### src/rtl/arf_rat_pkg.sv
// Shared definitions for the architectural register file / rename table:
// sizing constants, id and data types, and the per-register rename entry.
package arf_rat_pkg;

    localparam int ARF_N_ENTRIES  = 32;
    localparam int ROB_N_ENTRIES  = 16;
    localparam int REG_DATA_WIDTH = 32;

    localparam int ARF_ID_WIDTH = $clog2(ARF_N_ENTRIES);
    localparam int ROB_ID_WIDTH = $clog2(ROB_N_ENTRIES);

    typedef logic [ARF_ID_WIDTH-1:0]   arf_id_t;
    typedef logic [ROB_ID_WIDTH-1:0]   rob_id_t;
    typedef logic [REG_DATA_WIDTH-1:0] reg_data_t;

    typedef struct packed {
        logic    renamed;
        rob_id_t rob_id;
    } rat_entry_t;

endpackage

### src/rtl/arf_rat_if.sv
// Dispatch, lookup, retire and flush signals between the pipeline and the ARF/RAT.
interface arf_rat_if;
    import arf_rat_pkg::*;

    logic      dispatch_fire;
    logic      dispatch_dst_valid;
    arf_id_t   dispatch_dst_arf_id;
    rob_id_t   dispatch_rob_id;

    arf_id_t   src1_arf_id;
    arf_id_t   src2_arf_id;
    logic      src1_renamed;
    logic      src2_renamed;
    rob_id_t   src1_rob_id;
    rob_id_t   src2_rob_id;
    reg_data_t src1_arf_data;
    reg_data_t src2_arf_data;

    logic      retire;
    rob_id_t   retire_rob_id;
    arf_id_t   retire_arf_id;
    reg_data_t retire_reg_data;

    logic      flush;

    modport master (
        output dispatch_fire, dispatch_dst_valid, dispatch_dst_arf_id, dispatch_rob_id,
        output src1_arf_id, src2_arf_id,
        input  src1_renamed, src2_renamed, src1_rob_id, src2_rob_id,
        input  src1_arf_data, src2_arf_data,
        output retire, retire_rob_id, retire_arf_id, retire_reg_data,
        output flush
    );

    modport slave (
        input  dispatch_fire, dispatch_dst_valid, dispatch_dst_arf_id, dispatch_rob_id,
        input  src1_arf_id, src2_arf_id,
        output src1_renamed, src2_renamed, src1_rob_id, src2_rob_id,
        output src1_arf_data, src2_arf_data,
        input  retire, retire_rob_id, retire_arf_id, retire_reg_data,
        input  flush
    );

endinterface

### src/rtl/arf_rat_entry.sv
// One architectural register: committed data word, renamed bit and ROB tag,
// with the dispatch / retire / flush next-state rules for that register.
module arf_rat_entry #(
    parameter int ENTRY_ID = 1,
    parameter int ARF_ID_W = 5,
    parameter int ROB_ID_W = 4,
    parameter int DATA_W   = 32
) (
    input  logic                clk,
    input  logic                rst_aL,
    input  logic                dispatch_fire,
    input  logic                dispatch_dst_valid,
    input  logic [ARF_ID_W-1:0] dispatch_dst_arf_id,
    input  logic [ROB_ID_W-1:0] dispatch_rob_id,
    input  logic                retire,
    input  logic [ROB_ID_W-1:0] retire_rob_id,
    input  logic [ARF_ID_W-1:0] retire_arf_id,
    input  logic [DATA_W-1:0]   retire_reg_data,
    input  logic                flush,
    output logic [ROB_ID_W:0]   rat_o,
    output logic [DATA_W-1:0]   data_o
);

    localparam logic [ARF_ID_W-1:0] MY_ID = ARF_ID_W'(ENTRY_ID);

    logic [DATA_W-1:0]   data_q,    data_d;
    logic                renamed_q, renamed_d;
    logic [ROB_ID_W-1:0] tag_q,     tag_d;

    logic retire_hit;
    logic rename_hit;

    always_comb begin
        retire_hit = retire && (retire_arf_id == MY_ID);
        rename_hit = dispatch_fire && dispatch_dst_valid && (dispatch_dst_arf_id == MY_ID);

        data_d    = data_q;
        renamed_d = renamed_q;
        tag_d     = tag_q;

        if (retire_hit) begin
            data_d = retire_reg_data;
            // Only the exact producer clears the mapping; a younger rename survives.
            if (tag_q == retire_rob_id) begin
                renamed_d = 1'b0;
            end
        end

        // A new rename overrides a same-cycle retire clear; flush overrides both.
        if (rename_hit) begin
            renamed_d = 1'b1;
            tag_d     = dispatch_rob_id;
        end

        if (flush) begin
            renamed_d = 1'b0;
            tag_d     = tag_q;
        end
    end

    always_ff @(posedge clk) begin
        if (!rst_aL) begin
            data_q    <= '0;
            renamed_q <= 1'b0;
        end else begin
            data_q    <= data_d;
            renamed_q <= renamed_d;
        end
        // NOTE: the tag is deliberately not reset; it is meaningless while renamed is 0.
        tag_q <= tag_d;
    end

    assign rat_o  = {renamed_q, tag_q};
    assign data_o = data_q;

endmodule

### src/rtl/arf_rat.sv
// Architectural register file plus register alias table: one entry per
// architectural register (x0 hard-wired to zero) and two combinational source lookups.
module arf_rat
    import arf_rat_pkg::rat_entry_t;
#(
    parameter int ARF_N_ENTRIES  = arf_rat_pkg::ARF_N_ENTRIES,
    parameter int ROB_N_ENTRIES  = arf_rat_pkg::ROB_N_ENTRIES,
    parameter int REG_DATA_WIDTH = arf_rat_pkg::REG_DATA_WIDTH
) (
    input  logic       clk,
    input  logic       rst_aL,
    arf_rat_if.slave   bus
);

    localparam int ARF_ID_W = $clog2(ARF_N_ENTRIES);
    localparam int ROB_ID_W = $clog2(ROB_N_ENTRIES);

    rat_entry_t                rat_arr  [ARF_N_ENTRIES];
    logic [REG_DATA_WIDTH-1:0] data_arr [ARF_N_ENTRIES];

    assign rat_arr[0]  = '0;
    assign data_arr[0] = '0;

    for (genvar i = 1; i < ARF_N_ENTRIES; i++) begin : g_entry
        arf_rat_entry #(
            .ENTRY_ID (i),
            .ARF_ID_W (ARF_ID_W),
            .ROB_ID_W (ROB_ID_W),
            .DATA_W   (REG_DATA_WIDTH)
        ) u_entry (
            .clk                 (clk),
            .rst_aL              (rst_aL),
            .dispatch_fire       (bus.dispatch_fire),
            .dispatch_dst_valid  (bus.dispatch_dst_valid),
            .dispatch_dst_arf_id (bus.dispatch_dst_arf_id),
            .dispatch_rob_id     (bus.dispatch_rob_id),
            .retire              (bus.retire),
            .retire_rob_id       (bus.retire_rob_id),
            .retire_arf_id       (bus.retire_arf_id),
            .retire_reg_data     (bus.retire_reg_data),
            .flush               (bus.flush),
            .rat_o               (rat_arr[i]),
            .data_o              (data_arr[i])
        );
    end

    // Lookups read registered state only, so same-cycle updates are not bypassed.
    always_comb begin
        bus.src1_renamed  = 1'b0;
        bus.src1_rob_id   = '0;
        bus.src1_arf_data = '0;
        bus.src2_renamed  = 1'b0;
        bus.src2_rob_id   = '0;
        bus.src2_arf_data = '0;

        if (bus.src1_arf_id != '0) begin
            bus.src1_renamed  = rat_arr[bus.src1_arf_id].renamed;
            bus.src1_rob_id   = rat_arr[bus.src1_arf_id].rob_id;
            bus.src1_arf_data = data_arr[bus.src1_arf_id];
        end

        if (bus.src2_arf_id != '0) begin
            bus.src2_renamed  = rat_arr[bus.src2_arf_id].renamed;
            bus.src2_rob_id   = rat_arr[bus.src2_arf_id].rob_id;
            bus.src2_arf_data = data_arr[bus.src2_arf_id];
        end
    end

endmodule

### src/flat_wrapper.sv
// flat-port wrapper written by rule: the top's interface ports become plain ports
module arf_rat_flat import arf_rat_pkg::rat_entry_t;
#(
    parameter int ARF_N_ENTRIES  = arf_rat_pkg::ARF_N_ENTRIES,
    parameter int ROB_N_ENTRIES  = arf_rat_pkg::ROB_N_ENTRIES,
    parameter int REG_DATA_WIDTH = arf_rat_pkg::REG_DATA_WIDTH
)
  (clk, rst_aL, bus_dispatch_fire, bus_dispatch_dst_valid, bus_dispatch_dst_arf_id, bus_dispatch_rob_id, bus_src1_arf_id, bus_src2_arf_id, bus_src1_renamed, bus_src2_renamed, bus_src1_rob_id, bus_src2_rob_id, bus_src1_arf_data, bus_src2_arf_data, bus_retire, bus_retire_rob_id, bus_retire_arf_id, bus_retire_reg_data, bus_flush);
  arf_rat_if bus_i ();
  input  logic clk;
  input  logic rst_aL;
  input wire logic [$bits(bus_i.dispatch_fire)-1:0] bus_dispatch_fire;
  input wire logic [$bits(bus_i.dispatch_dst_valid)-1:0] bus_dispatch_dst_valid;
  input wire logic [$bits(bus_i.dispatch_dst_arf_id)-1:0] bus_dispatch_dst_arf_id;
  input wire logic [$bits(bus_i.dispatch_rob_id)-1:0] bus_dispatch_rob_id;
  input wire logic [$bits(bus_i.src1_arf_id)-1:0] bus_src1_arf_id;
  input wire logic [$bits(bus_i.src2_arf_id)-1:0] bus_src2_arf_id;
  output wire logic [$bits(bus_i.src1_renamed)-1:0] bus_src1_renamed;
  output wire logic [$bits(bus_i.src2_renamed)-1:0] bus_src2_renamed;
  output wire logic [$bits(bus_i.src1_rob_id)-1:0] bus_src1_rob_id;
  output wire logic [$bits(bus_i.src2_rob_id)-1:0] bus_src2_rob_id;
  output wire logic [$bits(bus_i.src1_arf_data)-1:0] bus_src1_arf_data;
  output wire logic [$bits(bus_i.src2_arf_data)-1:0] bus_src2_arf_data;
  input wire logic [$bits(bus_i.retire)-1:0] bus_retire;
  input wire logic [$bits(bus_i.retire_rob_id)-1:0] bus_retire_rob_id;
  input wire logic [$bits(bus_i.retire_arf_id)-1:0] bus_retire_arf_id;
  input wire logic [$bits(bus_i.retire_reg_data)-1:0] bus_retire_reg_data;
  input wire logic [$bits(bus_i.flush)-1:0] bus_flush;
  assign bus_i.dispatch_fire = bus_dispatch_fire;
  assign bus_i.dispatch_dst_valid = bus_dispatch_dst_valid;
  assign bus_i.dispatch_dst_arf_id = bus_dispatch_dst_arf_id;
  assign bus_i.dispatch_rob_id = bus_dispatch_rob_id;
  assign bus_i.src1_arf_id = bus_src1_arf_id;
  assign bus_i.src2_arf_id = bus_src2_arf_id;
  assign bus_src1_renamed = bus_i.src1_renamed;
  assign bus_src2_renamed = bus_i.src2_renamed;
  assign bus_src1_rob_id = bus_i.src1_rob_id;
  assign bus_src2_rob_id = bus_i.src2_rob_id;
  assign bus_src1_arf_data = bus_i.src1_arf_data;
  assign bus_src2_arf_data = bus_i.src2_arf_data;
  assign bus_i.retire = bus_retire;
  assign bus_i.retire_rob_id = bus_retire_rob_id;
  assign bus_i.retire_arf_id = bus_retire_arf_id;
  assign bus_i.retire_reg_data = bus_retire_reg_data;
  assign bus_i.flush = bus_flush;
  arf_rat #(.ARF_N_ENTRIES(ARF_N_ENTRIES), .ROB_N_ENTRIES(ROB_N_ENTRIES), .REG_DATA_WIDTH(REG_DATA_WIDTH)) u_core (.clk(clk), .rst_aL(rst_aL), .bus(bus_i));
endmodule
### config.mk
export PLATFORM = asap7
export DESIGN_NAME = arf_rat_flat
export DESIGN_NICKNAME = d
export VERILOG_FILES = /design/src/rtl/arf_rat_pkg.sv /design/src/rtl/arf_rat_if.sv /design/src/rtl/arf_rat_entry.sv /design/src/rtl/arf_rat.sv /design/src/flat_wrapper.sv
export SDC_FILE = /design/constraint.sdc
export NUM_CORES = 2
export LEC_CHECK = 0
export BUFFER_PORTS_ARGS = -buffer_cell BUFx2_ASAP7_75t_R
export CAP_MARGIN = 5
export CORE_MARGIN = 1
export CORE_UTILIZATION = 45
export CORNER = WC
export CTS_BUF_LIST = BUFx2_ASAP7_75t_R
export DETAILED_ROUTE_END_ITERATION = 10
export PLACE_DENSITY = 0.72
export SYNTH_ARGS = -nofsm -noshare
export SYNTH_HDL_FRONTEND = slang
export SYNTH_SLANG_ARGS = --single-unit
### constraint.sdc
# times in ps, capacitances in fF
create_clock -name clk -period 517 [get_ports clk]
set_input_delay 77.55 -clock clk [delete_from_list [all_inputs] [get_ports clk]]
set_output_delay 77.55 -clock clk [all_outputs]
set_load 0.5 [all_outputs]
* Yosys cells after proc, flatten, opt, wreduce, memory -nomap -nowiden *
Cells that the tools add are included.

operators by class
  add/subtract/negate cells = 0
  multiply operators = 0
  div/mod/pow operators = 0
  order comparisons = 2
  equal/unequal tests = 93
  shifts and indexed selects = 0
  mux-type cells = 111
  bitwise logic cells = 4
  reductions and logical operators = 190

operators by type and width
  operator                                                               number
  32-bit binary-select mux with 5-bit select                             2
  32-bit two-way mux                                                     6
  5-bit equality test, second input constant                             32
  4-bit equality test                                                    31
  2-bit AND reduction                                                    62
  2-bit nonzero test                                                     62
  1-bit two-way mux                                                      95
  5-bit by 4-bit equality test with 1-bit output, second input constant  16
  1-bit logical AND                                                      63
  5-bit binary-select mux with 5-bit select                              2
  5-bit by 3-bit equality test with 1-bit output, second input constant  8
  5-bit by 2-bit equality test with 1-bit output, second input constant  4
  5-bit two-way mux                                                      4
  6-bit greater-or-equal comparator, second input constant               2
  5-bit NOT with 6-bit output                                            2
  5-bit by 1-bit equality test with 1-bit output, second input constant  2
  5-bit nonzero test                                                     2
  4-bit two-way mux                                                      2
  1-bit NOT                                                              2
  2-bit OR reduction                                                     1

word-level totals
  bits in registers = 1147
  latch bits = 0
  bits in writable memories = 0
  ROM bits = 0
  bits of input ports = 66
  memories kept = 0

* Longest topological paths before layout *
  depth after elaboration = 5
  mapped depth = 10

* Modules after synthesis *
A second synthesis with hierarchy kept.

second synthesis, totals
  cell total of the unflattened synthesis = 10208
  area, all modules = 1172.786 um^2

modules (own cells, without submodules)
  module                                           times used  cells an instance  area each (um^2)  sequential area each (um^2)
  arf_rat                                          1           3800               381.836           0.000
  arf_rat_entry at u_core.g_entry[10].u_entry ...  4           206                25.325            10.789
  arf_rat_entry at u_core.g_entry[21].u_entry ...  4           207                25.238            10.789
  arf_rat_entry at u_core.g_entry[17].u_entry ...  4           206                25.209            10.789
  arf_rat_entry at u_core.g_entry[11].u_entry ...  3           210                25.573            10.789
  arf_rat_entry at u_core.g_entry[29].u_entry ...  2           205                26.608            10.789
  arf_rat_entry at u_core.g_entry[12].u_entry ...  2           208                25.369            10.789
  arf_rat_entry at u_core.g_entry[4].u_entry ...   2           207                25.296            10.789
  arf_rat_entry at u_core.g_entry[13].u_entry ...  2           206                25.238            10.789
  arf_rat_entry at u_core.g_entry[23].u_entry ...  2           206                24.801            10.789
  arf_rat_entry at u_core.g_entry[31].u_entry      1           206                27.512            10.789
  arf_rat_entry at u_core.g_entry[19].u_entry      1           208                27.483            10.789
  arf_rat_entry at u_core.g_entry[15].u_entry      1           206                26.171            10.789
  arf_rat_entry at u_core.g_entry[16].u_entry      1           208                25.384            10.789
  2 more rows                                      n/a         n/a                n/a               n/a

* Worst setup path before layout *
Ideal clock, no wire load.

  kind = input to output
  start point = input port bus_src1_arf_id[2]
  end point = output port bus_src1_arf_data[10]
  arrival time = 394.3 ps
  data required time = 439.4 ps
  setup slack = 45.2 ps
  stages on the path = 8
  buffers on the path = 3
  cells stage by stage = BUFx3 INVx2 BUFx2 BUFx2 OA211x2 OA21x2 OR4x1 AO31x2

on the way
  word-level cells in the longest chain between the ends = 5
  elaborated cells on any way between the ends = 6
  classes of those cells = mux (4); bitwise (1); reduce/logical (1)

RTL lines
  element                                                 RTL line            text
  from (decl)                                             flat_wrapper.sv:16  input wire logic [$bits(bus_i.src1_arf_id)-1:0] bus_src1_arf_id;
  5-bit NOT with 6-bit output (not written as such)       arf_rat.sv:59       bus.src1_arf_data = data_arr[bus.src1_arf_id];
  32-bit binary-select mux with 5-bit select              arf_rat.sv:59
  32-bit two-way mux (not written as such) (2 in series)  arf_rat.sv:59
  32-bit two-way mux (*)                                  arf_rat.sv:56       if (bus.src1_arf_id != '0) begin
  to (decl)                                               flat_wrapper.sv:22  output wire logic [$bits(bus_i.src1_arf_data)-1:0] bus_src1_arf_data;

Every way passes the cells marked *; elsewhere a longest branch is shown, timed or not. The select of a mux whose other input is x is not followed.

* Final worst setup path *
  start point = register u_core.g_entry[11].u_entry.data_q[9]
  end point = output port bus_src1_arf_data[9]

on the way
  word-level cells in the longest chain between the ends = 4

RTL lines
  element                                                 RTL line             text
  from (decl)                                             arf_rat_entry.sv:26  logic [DATA_W-1:0] data_q, data_d;
  from (signal assigned)                                  arf_rat_entry.sv:66  data_q <= data_d;
  32-bit binary-select mux with 5-bit select              arf_rat.sv:59
  32-bit two-way mux (not written as such) (2 in series)  arf_rat.sv:59
  32-bit two-way mux                                      arf_rat.sv:56

Every way passes these cells. The select of a mux whose other input is x is not followed.

==> qor.log <==
qor: cts.cts_tree built
qor: route.drtIter0Drc 2492
qor: placement.gpl.final_weighted_congestion 0.609
qor: cells_and_area.layout.cells.most_common OA211x2_ASAP7_75t_R
qor: cells_and_area.area_occupied_by_multi_input_gates 595 um2
qor: cts.cts_buffer_depth 3
qor: route.detailedRoute.firstPassIterationCount 6
qor: cells_and_area.fill_cells 11304
qor: sta.slew_viol_final 0
qor: power.max_vdd_drop 1960 uV
qor: cells_and_area.antenna_cells_inserted 0
qor: worst_setup_path.cp_max_fo 3
qor: route.detail_route.vias_per_cell 9.20
qor: synthesis.asyncSetResetFlopFracSynth 0%
qor: synthesis.synth.distinct_cells 29
qor: route.postRouteAntennaNets 0
qor: floorplan.start_util 45.2%
qor: placement.dp.final_hpwl 20400 um
qor: sta.period_minus_slack 695 ps
qor: cts.cts_num_sinks 1147
qor: cts.clock_tree.htree_level_count 4
qor: worst_setup_path.setup.worst_path.end_class primary output
qor: sta.report.final.hold_viol_count 0
qor: cts.root_buffer_master BUFx2_ASAP7_75t_R
qor: synthesis.postSynthNetCount 9424
qor: floorplan.pin_count 140
qor: placement.dp_slack -62.1 ps
qor: floorplan.fp.coreArea 0.00245 mm2
qor: power.power_leakage 14900 nW
qor: route.routed_wire_length_per_instance 3.35 um
qor: route.drt_wl_total 31900 um
qor: cells_and_area.fraction_of_final_layout_cells_sized_beyond_drive_strength_1 46.5%
qor: synthesis.synth-seq-cells 1147
qor: sta.worst-slew-pin-transition 247 ps
qor: route.route.detailed.drc 0
qor: sta.max-slew-margin-rel 22.9%
qor: sta.worst_clock_skew 17.7 ps
qor: worst_setup_path.cp_data_required_time 439 ps
qor: worst_setup_path.criticalPathCategory flip-flop to primary output
qor: cts.clk_pin_slew 47 ps
qor: cts.numCtsBuffers 199
qor: min_path.hp-class input pin to flip-flop
qor: cells_and_area.most-common-layout-cells 1808 x OA211x2_ASAP7_75t_R, 1646 x NAND2x1_ASAP7_75t_R, 1149 x BUFx2_ASAP7_75t_R
qor: grt.grt_overflow_total 0
qor: grt.grt_pass1_vias 74713
qor: power.post-layout-total-power 4.29 mW
qor: synthesis.dominantRegCellSynth DFFHQNx1_ASAP7_75t_R
qor: synthesis.ys_warn_count 1
qor: cells_and_area.fin_cells 9517
qor: worst_setup_path.worst_setup_path_start_kind flip-flop
qor: placement.postPlaceCellArea 0.00104 mm2
qor: status.violations setup timing
qor: route.vias 87515
qor: placement.placement.io_buffers 139
qor: sta.portion_of_the_clock_cycle_consumed_by_the_worst_path_in_the_final_layout 135%
qor: floorplan.die_w 51.6 um
qor: sta.setup_repair_after_global_routing_missed_its_margin yes
qor: sta.report.final.setup_viol 74
qor: grt.grt_first_pass_wirelength 45300 um
qor: power.powerDensity 3860 mW/mm2
qor: floorplan.die_height 51.6 um
qor: synthesis.syn-mean-instance-area 0.118 um2
qor: grt.grt_max_degree 99
qor: cells_and_area.area_growth_syn_to_layout 0.411%
qor: cts.clk_latency 259 ps
qor: floorplan.rows 183
qor: floorplan.dieArea 0.00266 mm2
qor: sta.fmax 1.44 GHz
qor: worst_setup_path.timing.critical_path.arrival 618 ps
qor: sta.timing.setup.tns -12107 ps
qor: run.cap_viol_max_count 0
qor: synthesis.synth_sequential_area_ratio 30.2%
qor: sta.setup_ws_post_layout -178 ps
qor: synthesis.synthCells 9358
qor: cells_and_area.ff_latch_area 334 um2
qor: grt.grt_usage 13.7%
qor: cells_and_area.post_route_standard_cell_area_excluding_fillers 0.00111 mm2
qor: placement.place.detailed.instances 8556
qor: status.outcome complete, but fails checks
qor: synthesis.synthesized_cell_area 0.00111 mm2
qor: cells_and_area.finalNetCount 8995
what timing repair did:
action	4_1_cts	5_1_grt
endpoints found under the hold margin	1147	281
pin swaps	445	185
endpoints found under the setup margin	74	74
hold buffers	286	25
setup buffers	247	72
power breakdown:
part	switching, mW	leakage (nW)	internal, mW
Combinational	0.452	11600	0.415
Sequential	0.0480	2990	2.13
Clock	0.788	305	0.442
cell families (layout without fill, tap and decap cells):
kind of cell    count (synthesis)  in the layout  share of synthesized area (%)
buf+inv                      2583           2284                           16.1
simple gates                 2371           2371                           19.1
xor+xnor                      124            124                           1.80
compound gates               3133           3133                           32.8
flops                        1147           1147                           30.2
cell usage after synthesis, drive strengths merged (5+ instances only):
master	count	area share, %
AND2	32	0.25
AND3	96	0.76
AND4	16	0.15
AO21	608	4.8
AO221	148	1.9
AO31	74	1.6
AOI21	5	0.053
BUF	1957	14
DFFHQN	1147	30
INV	626	2.5
NAND2	1654	13
NOR2	348	2.8
OA21	408	3.8
OA211	1808	19
OA221	74	1.6
OAI21	5	0.053
OR2	12	0.095
OR3	12	0.095
OR4	193	1.8
OR5	8	0.084
XNOR2	124	1.8
state kept, by name, summed over array words and instances, names as in the netlist:
name,flops
u_core.g_entry.u_entry.data_o,992
u_core.g_entry.u_entry.renamed_q,31
u_core.g_entry.u_entry.tag_q,124
worst max-delay path, stage by stage (launching register included):
cell	delay, ps
DFFHQNx1_ASAP7_75t_R	100
NAND2x1_ASAP7_75t_R	17
OA211x2_ASAP7_75t_R	54
OA21x2_ASAP7_75t_R	38
OR4x1_ASAP7_75t_R	68
AO31x2_ASAP7_75t_R	47
BUFx3_ASAP7_75t_R	34
cell type report:
type	instances	share of cell area [%]
clock buffers	279	1.83
repair buffers	1327	10.6
well taps	458	1.20
clock inverters	52	0.293
flip-flops and latches	1147	30.1
multi-input cells	5628	53.5
inverters	626	2.50
routing by layer:
layer | up-vias | track usage [%] | wire [um]
M3 | 8448 | 28.5 | 15500
M7 | - | 0 | 3
M1 | 30774 | - | -
M5 | 18 | 3.29 | 1170
M4 | 977 | 4.42 | 5350
M2 | 47296 | 30.7 | 9930
M6 | 2 | 0 | 11
worst paths after layout:
kind	from	end	slack (ps)	depth (start not counted)
worst max-delay path	u_core.g_entry[11].u_entry.data_o[9]	bus_src1_arf_data[9]	-178	6
worst min register to register	u_core.g_entry[10].u_entry.renamed_q	u_core.g_entry[10].u_entry.renamed_q	99	3
worst min-delay path	bus_retire_reg_data[31]	u_core.g_entry[22].u_entry.data_o[31]	40	6
worst max register to register	u_core.g_entry[15].u_entry.tag_q[1]	u_core.g_entry[15].u_entry.renamed_q	115	6
through the flow:
step           hold slack, ps  utilization [%]
2_1_floorplan            93.5                -
3_3_place_gp             96.8             42.5
3_5_place_dp             97.0             42.5
4_1_cts                 0.935             45.1
5_1_grt                 -3.34             45.4
6_report                 39.6             45.4
No activity file was read; power rests on OpenSTA's default activity.
